<file path="src/rtl/ifetch_buf_pkg.sv">
// ifetch_buf_pkg: shared fetch-unit definitions (RV32 opcode constants, word
// size, fetch-entry layout, fetch state encoding, opcode legality helper).
package ifetch_buf_pkg;

    localparam int SIZE_WORD = 4;

    // Fetch-entry layout is {pc, instr, pred}: two XLEN words plus the flag.
    localparam int FE_PRED_W = 1;

    function automatic int fe_width(input int xlen);
        return 2 * xlen + FE_PRED_W;
    endfunction

    typedef enum logic [6:0] {
        R_TYPE  = 7'b0110011,
        I_TYPE  = 7'b0010011,
        I_LOAD  = 7'b0000011,
        S_TYPE  = 7'b0100011,
        B_TYPE  = 7'b1100011,
        I_JALR  = 7'b1100111,
        J_JAL   = 7'b1101111,
        U_AUIPC = 7'b0010111,
        U_LUI   = 7'b0110111
    } opcode_e;

    typedef enum logic {
        ST_RUN,
        ST_HALTED
    } fetch_state_e;

    // True for the opcodes the core executes; anything else halts fetch.
    function automatic logic is_legal_op(input logic [6:0] op);
        case (op)
            R_TYPE, I_TYPE, I_LOAD, S_TYPE, B_TYPE,
            I_JALR, J_JAL, U_AUIPC, U_LUI: return 1'b1;
            default:                       return 1'b0;
        endcase
    endfunction

endpackage

</file>
<file path="src/rtl/ifetch_buf_predecode.sv">
// ifetch_predecode: combinational look at a returning instruction word.
// Produces the next fetch address, the predicted-taken flag and an
// illegal-opcode flag. With IFETCH_BPRED_EN defined, JAL and backward
// branches are predicted taken; otherwise the next address is always pc+4.
module ifetch_predecode
    import ifetch_buf_pkg::*;
#(
    parameter int XLEN = 32
) (
    input  logic [XLEN-1:0] instr,
    input  logic [XLEN-1:0] pc,
    output logic [XLEN-1:0] target,
    output logic            pred_taken,
    output logic            illegal
);

    logic [6:0] opc;

    assign opc     = instr[6:0];
    assign illegal = !is_legal_op(opc);

`ifdef IFETCH_BPRED_EN
    logic [XLEN-1:0] imm_j;
    logic [XLEN-1:0] imm_b;

    // Static prediction: JAL always taken, B-type taken only when backward.
    always_comb begin
        imm_j      = {{(XLEN-20){instr[31]}}, instr[19:12], instr[20], instr[30:21], 1'b0};
        imm_b      = {{(XLEN-12){instr[31]}}, instr[7], instr[30:25], instr[11:8], 1'b0};
        target     = pc + XLEN'(SIZE_WORD);
        pred_taken = 1'b0;
        if (opc == J_JAL) begin
            target     = pc + imm_j;
            pred_taken = 1'b1;
        end else if (opc == B_TYPE && imm_b[XLEN-1]) begin
            target     = pc + imm_b;
            pred_taken = 1'b1;
        end
    end
`else
    logic unused_hi;

    assign unused_hi  = ^instr[XLEN-1:7];
    assign target     = pc + XLEN'(SIZE_WORD);
    assign pred_taken = 1'b0;
`endif

endmodule

</file>
<file path="src/rtl/ifetch_buf.sv">
// ifetch_buf: fetch address generation, single-outstanding IMEM request
// (1-cycle read latency) and a DEPTH-entry decoupling queue toward decode.
// Build option: IFETCH_BPRED_EN enables static JAL/backward-branch prediction;
// without it fetch is purely sequential and out_pred_taken is tied low.
module ifetch_buf
    import ifetch_buf_pkg::*;
#(
    parameter int              XLEN     = 32,
    parameter int              DEPTH    = 4,
    parameter logic [XLEN-1:0] RESET_PC = '0
) (
    input  logic            clk,
    input  logic            rst,
    output logic            imem_req,
    output logic [XLEN-1:0] imem_addr,
    input  logic [XLEN-1:0] imem_rdata,
    input  logic            redirect_valid,
    input  logic [XLEN-1:0] redirect_pc,
    output logic            out_valid,
    input  logic            out_ready,
    output logic [XLEN-1:0] out_instr,
    output logic [XLEN-1:0] out_pc,
    output logic            out_pred_taken,
    output logic            halt
);

    localparam int PW = $clog2(DEPTH);
    localparam int CW = PW + 1;

    typedef struct packed {
        logic [XLEN-1:0]      pc;
        logic [XLEN-1:0]      instr;
`ifdef IFETCH_BPRED_EN
        logic [FE_PRED_W-1:0] pred;
`endif
    } entry_t;

    entry_t          mem_q [DEPTH];
    entry_t          head;
    entry_t          enq_entry;

    logic [PW-1:0]   wr_ptr_q, wr_ptr_d;
    logic [PW-1:0]   rd_ptr_q, rd_ptr_d;
    logic [CW-1:0]   count_q, count_d;
    logic [XLEN-1:0] fetch_pc_q, fetch_pc_d;
    logic [XLEN-1:0] inflight_pc_q, inflight_pc_d;
    logic            inflight_q, inflight_d;
    logic            halt_q, halt_d;
    fetch_state_e    state_q, state_d;

    logic [XLEN-1:0] pd_target;
    logic            pd_pred;
    logic            pd_illegal;

    logic [XLEN-1:0] next_pc;
    logic            issue;
    logic            credit_ok;
    logic            enq;
    logic            deq;
    logic            halt_now;

    // The returning word is inspected while it is still on imem_rdata so the
    // predicted target can be issued in the same cycle (zero-bubble).
    ifetch_predecode #(.XLEN(XLEN)) u_predecode (
        .instr      (imem_rdata),
        .pc         (inflight_pc_q),
        .target     (pd_target),
        .pred_taken (pd_pred),
        .illegal    (pd_illegal)
    );

    assign head      = mem_q[rd_ptr_q];
    assign out_valid = (count_q != '0);
    assign out_pc    = head.pc;
    assign out_instr = head.instr;

`ifdef IFETCH_BPRED_EN
    assign out_pred_taken = out_valid & head.pred[0];
`else
    logic unused_pred;

    assign unused_pred    = pd_pred;
    assign out_pred_taken = 1'b0;
`endif

    // Halt shows as soon as the illegal entry reaches the head and then
    // sticks (via halt_q) after that entry has been consumed.
    assign halt_now  = out_valid && !is_legal_op(head.instr[6:0]);
    assign halt      = halt_q | halt_now;

    assign imem_req  = issue;
    assign imem_addr = next_pc;

    // Next fetch address, issue decision and queue pointer/count updates.
    always_comb begin
        // A slot is reserved for the outstanding response; a pop in the same
        // cycle is not credited so the queue can never overflow.
        credit_ok = (int'(count_q) + int'(inflight_q)) < DEPTH;

        next_pc = fetch_pc_q;
        if (redirect_valid) begin
            next_pc = redirect_pc;
        end else if (inflight_q) begin
            next_pc = pd_target;
        end

        // An illegal response stops fetch right away, before it is enqueued.
        issue = 1'b0;
        if (rst) begin
            if (redirect_valid) begin
                issue = 1'b1;
            end else if (state_q == ST_RUN && credit_ok && !(inflight_q && pd_illegal)) begin
                issue = 1'b1;
            end
        end

        enq = inflight_q && !redirect_valid;
        deq = out_valid && out_ready && !redirect_valid;

        enq_entry.pc    = inflight_pc_q;
        enq_entry.instr = imem_rdata;
`ifdef IFETCH_BPRED_EN
        enq_entry.pred  = pd_pred;
`endif

        wr_ptr_d = wr_ptr_q;
        rd_ptr_d = rd_ptr_q;
        count_d  = count_q;
        state_d  = state_q;
        halt_d   = halt_q;

        if (redirect_valid) begin
            wr_ptr_d = '0;
            rd_ptr_d = '0;
            count_d  = '0;
            state_d  = ST_RUN;
            halt_d   = 1'b0;
        end else begin
            if (enq) begin
                wr_ptr_d = wr_ptr_q + PW'(1);
            end
            if (deq) begin
                rd_ptr_d = rd_ptr_q + PW'(1);
            end
            if (enq && !deq) begin
                count_d = count_q + CW'(1);
            end else if (!enq && deq) begin
                count_d = count_q - CW'(1);
            end
            if (enq && pd_illegal) begin
                state_d = ST_HALTED;
            end
            if (halt_now) begin
                halt_d = 1'b1;
            end
        end

        fetch_pc_d    = next_pc;
        inflight_d    = issue;
        inflight_pc_d = issue ? next_pc : inflight_pc_q;
    end

    // Control state and fetch FSM; synchronous active-low reset.
    always_ff @(posedge clk) begin
        if (!rst) begin
            fetch_pc_q    <= RESET_PC;
            inflight_q    <= 1'b0;
            inflight_pc_q <= RESET_PC;
            wr_ptr_q      <= '0;
            rd_ptr_q      <= '0;
            count_q       <= '0;
            state_q       <= ST_RUN;
            halt_q        <= 1'b0;
        end else begin
            fetch_pc_q    <= fetch_pc_d;
            inflight_q    <= inflight_d;
            inflight_pc_q <= inflight_pc_d;
            wr_ptr_q      <= wr_ptr_d;
            rd_ptr_q      <= rd_ptr_d;
            count_q       <= count_d;
            state_q       <= state_d;
            halt_q        <= halt_d;
        end
    end

    // Queue storage; slots outside the valid window are don't-care, no reset.
    always_ff @(posedge clk) begin
        if (enq) begin
            mem_q[wr_ptr_q] <= enq_entry;
        end
    end

endmodule

</file>
<file path="config.mk">
export PLATFORM = ihp-sg13g2
export DESIGN_NAME = ifetch_buf
export DESIGN_NICKNAME = d
export VERILOG_FILES = /design/src/rtl/ifetch_buf_pkg.sv /design/src/rtl/ifetch_buf_predecode.sv /design/src/rtl/ifetch_buf.sv
export SDC_FILE = /design/constraint.sdc
export NUM_CORES = 1
export LEC_CHECK = 0
export BUFFER_PORTS_ARGS = -buffer_cell sg13g2_buf_2
export CORE_UTILIZATION = 59
export CTS_CLUSTER_DIAMETER = 150
export DETAILED_ROUTE_END_ITERATION = 10
export GPL_TIMING_DRIVEN = 0
export MAX_ROUTING_LAYER = Metal4
export PLACE_DENSITY = 0.83
export SLEW_MARGIN = 20
export SYNTH_ARGS = -nofsm -noshare
export SYNTH_HDL_FRONTEND = slang
export SYNTH_SLANG_ARGS = --single-unit
</file>
<file path="constraint.sdc">
create_clock -name clk -period 2 [get_ports clk]
set_clock_uncertainty 0.05 [all_clocks]
set_input_delay 0.4 -clock clk [delete_from_list [all_inputs] [get_ports clk]]
set_output_delay 0.4 -clock clk [all_outputs]
set_load 0.05 [all_outputs]
</file>
==> metrics.md, run 1 <==
| Metric | Value |
|---|---|
| Diode count | 0 |
| Final std cells w/o fill | 1957 |
| Sink Count | 332 |
| Max Cap Violations | 0 |
| Core Box Area | 47100 µm² |
| Wl on Metal2 | 34300 µm |
| Tap Cells | 0 |
| Fin. max-slew vios | 0 |
| Status | finished with violations |
| Routability Congestion | 0.675 |
| Main synth FF type | dfrbpq_1 |
| Final hold vios | 0 |
| CP endpoint kind | output port |
| Hpwl dp | 45000 µm |
| Initial antenna violation count | 0 |
| Final hold slack | 242 ps |
| Setup TNS | -5550 ps |
| Fillers | 1538 |
| Drt drc | 0 |
| Clock Path Buffers | 3 |
| Final min period | 2370 ps |
| Yosys top cell by area | dfrbpq_1 |
| Vias per cell | 6.25 |
| Clock slew at reported path FFs | 30 ps |
| Initial DRC Count | 1010 |
| Synth top area cells | dfrbpq_1 (57%), mux2_1 (16%), mux4_1 (8.6%), buf_1 (2.0%), o21ai_1 (1.7%) |
| Max-fanout violation count | 0 |
| Static leakage power | 0.942 µW |
| All-Layer GR Usage | 18.2% |
| Final ANT Viol Nets | 0 |
| Power per cell area | 487 nW/µm² |
| Violated checks | setup timing |
| Die height | 254 µm |
| CTS buffer count | 51 |
| Tcrit/Tclk final | 118% |
| Post-synthesis cell count | 1177 |
| Layout area overhead | 32.9% |
| Total gr overflow | 0 |
| WL Metal4 | 5860 µm |
| Worst VDD drop | 6.68 mV |
| Crit path arrival time | 1920 ps |
| Hold_buf cts | 0 |
| Critical setup path kind | reg2out |
| Setup violations, final | 25 |
| Share of cells above drive strength 1 | 20.9% |
| Vias | 12200 |
| Drt wl/cell | 34.4 µm |
| Mapped Area | 28300 µm² |
| Post-route cell area | 37600 µm² |
| # rows | 57 |
| Count leader, synth | dfrbpq_1 |
| Setup ws final | -365 ps |
| FMAX | 423 MHz |
| WP data required | 1550 ps |
| PortBufs | 162 |
| Starting density of the core | 60.1% |
| Vias in the first global route | 12300 |
| Die width | 254 µm |
| Crit Path Max Fanout | 8 |
| Die footprint | 64500 µm² |
| Slew margin rel. | 86.2% |
| Yosys reg bits | 332 |
| Ports | 168 |
| Synth warn | 1 |
| Worst setup SP type | flop |
| Root buffer cell | buf_8 |
| Htree depth | 3 |
| Worst Hold Class | in2reg |
| Placed Area | 32800 µm² |
| Synth top area share | 57.5% |
| Syn avg cell area | 24.0 µm² |
| Worst-margin pin slew | 346 ps |
| Clock Latency Late Sink | 330 ps |
| Metal3 Routed Length | 27200 µm |
| DRT Wirelength | 67300 µm |
| Seq/Total Area, Yosys | 57.5% |
| Placed insts | 1758 |
| Netlist cell types | 34 |
| First-pass GRT wire length | 97400 µm |
| Largest net degree at the start of global routing | 9 |
| Pwr Total | 18300 µW |
| 1st-pass router iterations | 5 |
| Commonest cells post-synth | dfrbpq_1 (332), mux2_1 (257), buf_1 (79) |
| CTS tree | built |
| RSZ-0062 raised after global routing | yes |
| Nets | 2020 |
[repair_timing]
action / 4_1_cts / 5_1_grt
pin swaps: 46 / 55
setup buffers: 130 / 80
endpoints found under the setup margin: 203 / 210
gates resized for setup: 224 / 90
[cell families after synthesis]
logic type             after synthesis  share of synthesized area, %
AND/OR/NAND/NOR                    215                          6.79
flip-flops                         332                          57.5
AO/OA/AOI/OAI                      129                          4.50
buffers and inverters              147                          4.46
other                                2                        0.0513
XOR/XNOR                            31                          1.59
multiplexers                       321                          25.1
[path summary, 6_finish.rpt]
check | startpoint | cells after the start | slack, ps | endpoint
max | inflight_pc_q[22] | 10 | -370 | imem_addr[26]
min | imem_rdata[13] | 2 | 240 | mem_q[1][13]
max reg2reg | inflight_pc_q[16] | 21 | -340 | fetch_pc_q[22]
min reg2reg | mem_q[2][51] | 2 | 250 | mem_q[2][51]
[worst max-delay path, stage by stage (launching register included)]
cell and delay, ps:
dfrbpq_2 220, buf_8 110, and4_1 200, and2_2 160, and4_1 230, buf_8 110
buf_1 70, nand2_2 50, xor2_1 120, o21ai_1 160, buf_4 170
[per-stage QoR]
| stage | setup WS (ps) | utilization, % |
|---|---|---|
| after floorplan | 31.5 | - |
| after global routing | -449 | 79.9 |
| after detailed placement | -782 | 69.7 |
| after CTS | -237 | 79.0 |
| final | -365 | 79.9 |
| after global placement | -111 | 68.3 |
[report_power, final]
group | internal (µW) | switching (µW) | total [µW]
Clock | 3800 | 1990 | 5800
Combinational | 1060 | 1320 | 2380
Sequential | 9890 | 249 | 10100
Total | 14800 | 3560 | 18300
[state kept, by name, summed over array words and instances, names as in the netlist, named ones only]
register	cells
wr_ptr_q	2
mem_q	256
inflight_pc_q	32
fetch_pc_q	32
inflight_q	1
rd_ptr_q	2
halt_q	1
count_q	3
state_q	1
[cell usage in the layout, fill, tap and decap left out, drive strengths merged]
master / instances
or3: 1
nand2b: 6
tiehi: 332
a21oi: 43
and4: 6
tielo: 1
nor2b: 14
a21o: 9
mux2: 257
nand3: 18
nor3: 17
mux4: 64
nor4: 2
xor2: 10
nand4: 15
dfrbpq: 332
nand2: 40
inv: 33
or4: 3
o21ai: 52
a22oi: 18
nor2: 45
nand3b: 3
or2: 1
a221oi: 7
xnor2: 21
buf: 563
and3: 3
and2: 41
[per-layer routing]
metal   part of all wire, %  track usage, %
Metal3                   40            19.0
Metal2                   51            34.0
Metal4                  8.7            1.24
Metal5                    0               -
[final cells by class]
class / count / area (µm²) / share of cell area, %
Buffer: 93 / 867 / 2.31
Multi-Input combinational cell: 696 / 10900 / 29.0
Inverter: 32 / 194 / 0.516
Clock buffer: 57 / 2390 / 6.36
Tie cell: 333 / 2420 / 6.43
Sequential cell: 332 / 16300 / 43.4
Clock inverter: 1 / 10.9 / 0.0290
Timing Repair Buffer: 413 / 4510 / 12.0
No activity file was read; power rests on OpenSTA's default activity.
==> run 2: changes to the inputs <==
--- a/config.mk
+++ b/config.mk
@@ -6,12 +6,12 @@
 export NUM_CORES = 1
 export LEC_CHECK = 0
 export BUFFER_PORTS_ARGS = -buffer_cell sg13g2_buf_2
-export CORE_UTILIZATION = 59
+export CORE_UTILIZATION = 55
 export CTS_CLUSTER_DIAMETER = 150
 export DETAILED_ROUTE_END_ITERATION = 10
 export GPL_TIMING_DRIVEN = 0
 export MAX_ROUTING_LAYER = Metal4
-export PLACE_DENSITY = 0.83
+export PLACE_DENSITY = 0.78
 export SLEW_MARGIN = 20
 export SYNTH_ARGS = -nofsm -noshare
 export SYNTH_HDL_FRONTEND = slang
==> metrics.md, run 2 (synthesis gave the netlist of run 1 again) <==
| Metric | Value |
|---|---|
| Status | finished with violations (unchanged) |
| Violated checks | setup timing (unchanged) |
| WP buf/inv | 17 (was 4) |
| Total gr overflow | 0 (unchanged) |
| Crit Path Max Fanout | 4 (was 8) |
| Power per cell area | 486 nW/µm² (was 487 nW/µm²) |
| Ports | 168 (unchanged) |
| First-pass GRT wire length | 92800 µm (was 97400 µm) |
| Placed insts | 1758 (unchanged) |
| Hpwl dp | 45600 µm (was 45000 µm) |
| Root buffer cell | buf_8 (unchanged) |
| Worst Hold Class | reg2reg (was in2reg) |
| Vias in the first global route | 12200 (was 12300) |
| Worst reg2reg path depth | 23 (was 21) |
| Hold path start | mem_q[2][61] (was imem_rdata[13]) |
| Drt wl/cell | 33.1 µm (was 34.4 µm) |
| CP Cell Sequence | buf_8 -> buf_16 -> nand4_1 -> buf_2 -> buf_2 -> nor2_2 -> and3_2 -> xor2_1 -> o21ai_1 -> buf_1 -> buf_1 -> buf_1 -> buf_1 -> buf_1 -> buf_1 -> buf_1 -> buf_1 -> buf_1 -> buf_1 -> buf_1 -> buf_1 -> buf_1 -> a21oi_1 (was buf_8 -> and4_1 -> and2_2 -> and4_1 -> buf_8 -> buf_1 -> nand2_2 -> xor2_1 -> o21ai_1 -> buf_4) |
| Max reg flops | 256 (unchanged) |
| Drt drc | 0 (unchanged) |
| Core Box Area | 50400 µm² (was 47100 µm²) |
| CTS tree | built (unchanged) |
| Hold Path Sink | mem_q[2][61] (was mem_q[1][13]) |
| Static leakage power | 1.13 µW (was 0.942 µW) |
| Critical setup path kind | reg2reg (was reg2out) |
| Setup ws final | -425 ps (was -365 ps) |
| Worst path slowest cell | dfrbpq_2 (was and4_1) |
| Final hold vios | 0 (unchanged) |
| R2r setup slk | -430 ps (was -340 ps) |
| # rows | 59 (was 57) |
| Fillers | 1881 (was 1538) |
| Clock slew at reported path FFs | 30 ps (about the same) |
| Cell mode on critical path | buf_1 |
| Share of cells above drive strength 1 | 20.4% (was 20.9%) |
| Final std cells w/o fill | 1959 (was 1957) |
| Crit path arrival time | 2570 ps (was 1920 ps) |
| Most common cell after layout, fill and taps aside | tiehi (unchanged) |
| Most frequent cells in the layout | tiehi (332), dfrbpq_1 (315), mux2_1 (257), buf_1 (223), buf_2 (191) (was tiehi (332), dfrbpq_1 (312), mux2_1 (257), buf_1 (222), buf_2 (191)) |
| Final min period | 2430 ps (was 2370 ps) |
| CP top delay family | buffers and inverters (was simple AND/OR/NAND/NOR gates) |
| WP depth | 23 (was 10) |
| Vias | 11900 (was 12200) |
| Tcrit/Tclk final | 121% (was 118%) |
| Worst VDD drop | 8.57 mV (was 6.68 mV) |
| Metal3 Routed Length | 26100 µm (was 27200 µm) |
| CTS buffer count | 51 (unchanged) |
| Hold Crit Depth | 2 (unchanged) |
| Starting density of the core | 56.1% (was 60.1%) |
| Max Cap Violations | 0 (unchanged) |
| Largest net degree at the start of global routing | 9 (unchanged) |
| FMAX | 412 MHz (was 423 MHz) |
| Slew margin rel. | 86.2% (about the same) |
| Layout area overhead | 33.0% (was 32.9%) |
| Final ANT Viol Nets | 0 (unchanged) |
| Top flop regs | mem_q x256, fetch_pc_q x32, inflight_pc_q x32 (unchanged) |
| Clock Path Buffers | 3 (unchanged) |
| Worst setup SP type | flop (unchanged) |
| Wl on Metal2 | 33100 µm (was 34300 µm) |
| PortBufs | 162 (unchanged) |
| Die footprint | 68500 µm² (was 64500 µm²) |
| Clock Latency Late Sink | 320 ps (was 330 ps) |
| FF/Latch Area | 16300 µm² (about the same) |
| Die width | 262 µm (was 254 µm) |
| Initial antenna violation count | 0 (unchanged) |
| WP data required | 2150 ps (was 1550 ps) |
| Reg2Reg Launch Point | inflight_pc_q[2] (was inflight_pc_q[16]) |
| Worst-margin pin slew | 346 ps (about the same) |
| All-Layer GR Usage | 16.3% (was 18.2%) |
| Max incr delay on CP | 200 ps (was 230 ps) |
| Sink Count | 332 (unchanged) |
| RSZ-0062 raised after global routing | yes (unchanged) |
| Setup violations, final | 28 (was 25) |
| Area occupied by multi-input gates | 10900 µm² (about the same) |
| DRT Wirelength | 64800 µm (was 67300 µm) |
| Initial DRC Count | 742 (was 1010) |
| Nets | 2022 (was 2020) |
| Routability Congestion | 0.657 (was 0.675) |
| Htree depth | 3 (unchanged) |
| Max-fanout violation count | 0 (unchanged) |
| Biggest register | mem_q (unchanged) |
| Die height | 262 µm (was 254 µm) |
| R2R Path End | fetch_pc_q[22] (unchanged) |
| CP endpoint kind | flop (was output port) |
| 1st-pass router iterations | 5 (unchanged) |
| Tap Cells | 0 (unchanged) |
| WL Metal4 | 5640 µm (was 5860 µm) |
| Diode count | 0 (unchanged) |
| Fin. max-slew vios | 0 (unchanged) |
| Final core occ | 74.6% (was 79.9%) |
| Vias per cell | 6.07 (was 6.25) |
-- run 2: changes by cell type in the layout (fill, tap and decap cells not counted), moves of 2 or more --
cell and delta:
a21oi_1 +3, a21oi_2 -3, buf_4 -2, buf_8 +3
dfrbpq_1 +3, dfrbpq_2 -3
-- run 2: tightest hold or removal path, cell delays in order (launching register included) --
cell	delay, ps
dfrbpq_1	180
nand2_1	40
o21ai_1	40
-- run 2: final cells by class --
class	instances	share of cell area (%)
Tie cell	333	6.43
Inverter	32	0.511
Clock buffer	57	6.35
Timing Repair Buffer	408	11.8
Clock inverter	1	0.0289
Multi-Input combinational cell	696	28.9
Buffer	100	2.62
Sequential cell	332	43.3
-- run 2: repair_timing --
action,4_1_cts,5_1_grt
setup endpoints to repair,227,208
gates resized for setup,196,93
hold buffers,0,0
setup buffers,122,64
pin swaps,51,50
-- run 2: stage by stage --
| stage | area (µm²) | hold WS (ps) | total power [µW] | setup TNS (ps) | setup slack, ps |
|---|---|---|---|---|---|
| after CTS | 36900 | 209 | 18200 | -4920 | -281 |
| after global routing | 37600 | 203 | 18700 | -10060 | -526 |
| after global placement | 32200 | 229 | 12200 | -3130 | -112 |
| after floorplan | 30700 | 212 | 11600 | 0 | 31.5 |
| final | 37600 | 241 | 18300 | -7060 | -425 |
| after detailed placement | 32800 | 234 | 12300 | -72600 | -857 |
-- run 2: per-layer routing --
| metal | up-vias | part of all wire (%) | global-route usage (%) |
|---|---|---|---|
| Metal1 | 5770 | - | - |
| Metal2 | 5492 | 51 | 29.8 |
| Metal3 | 636 | 40 | 17.3 |
| Metal4 | 0 | 8.7 | 1.42 |
| Metal5 | - | 0 | - |
-- run 2: how the worst max path moves through the flow --
stage,start,endpoint,slack (ps)
after CTS,inflight_pc_q[5],imem_addr[28],-280
after global placement,flop,out_pc[3],-110
after detailed placement,flop,out_pc[3],-860
after floorplan,inflight_pc_q[5],imem_addr[26],30
final,inflight_pc_q[2],fetch_pc_q[22],-430
after global routing,inflight_pc_q[2],fetch_pc_q[22],-530
-- run 2: power by group --
part	internal, µW	switching [µW]
Sequential	9890	233
Clock	3800	1970
Combinational	1070	1300
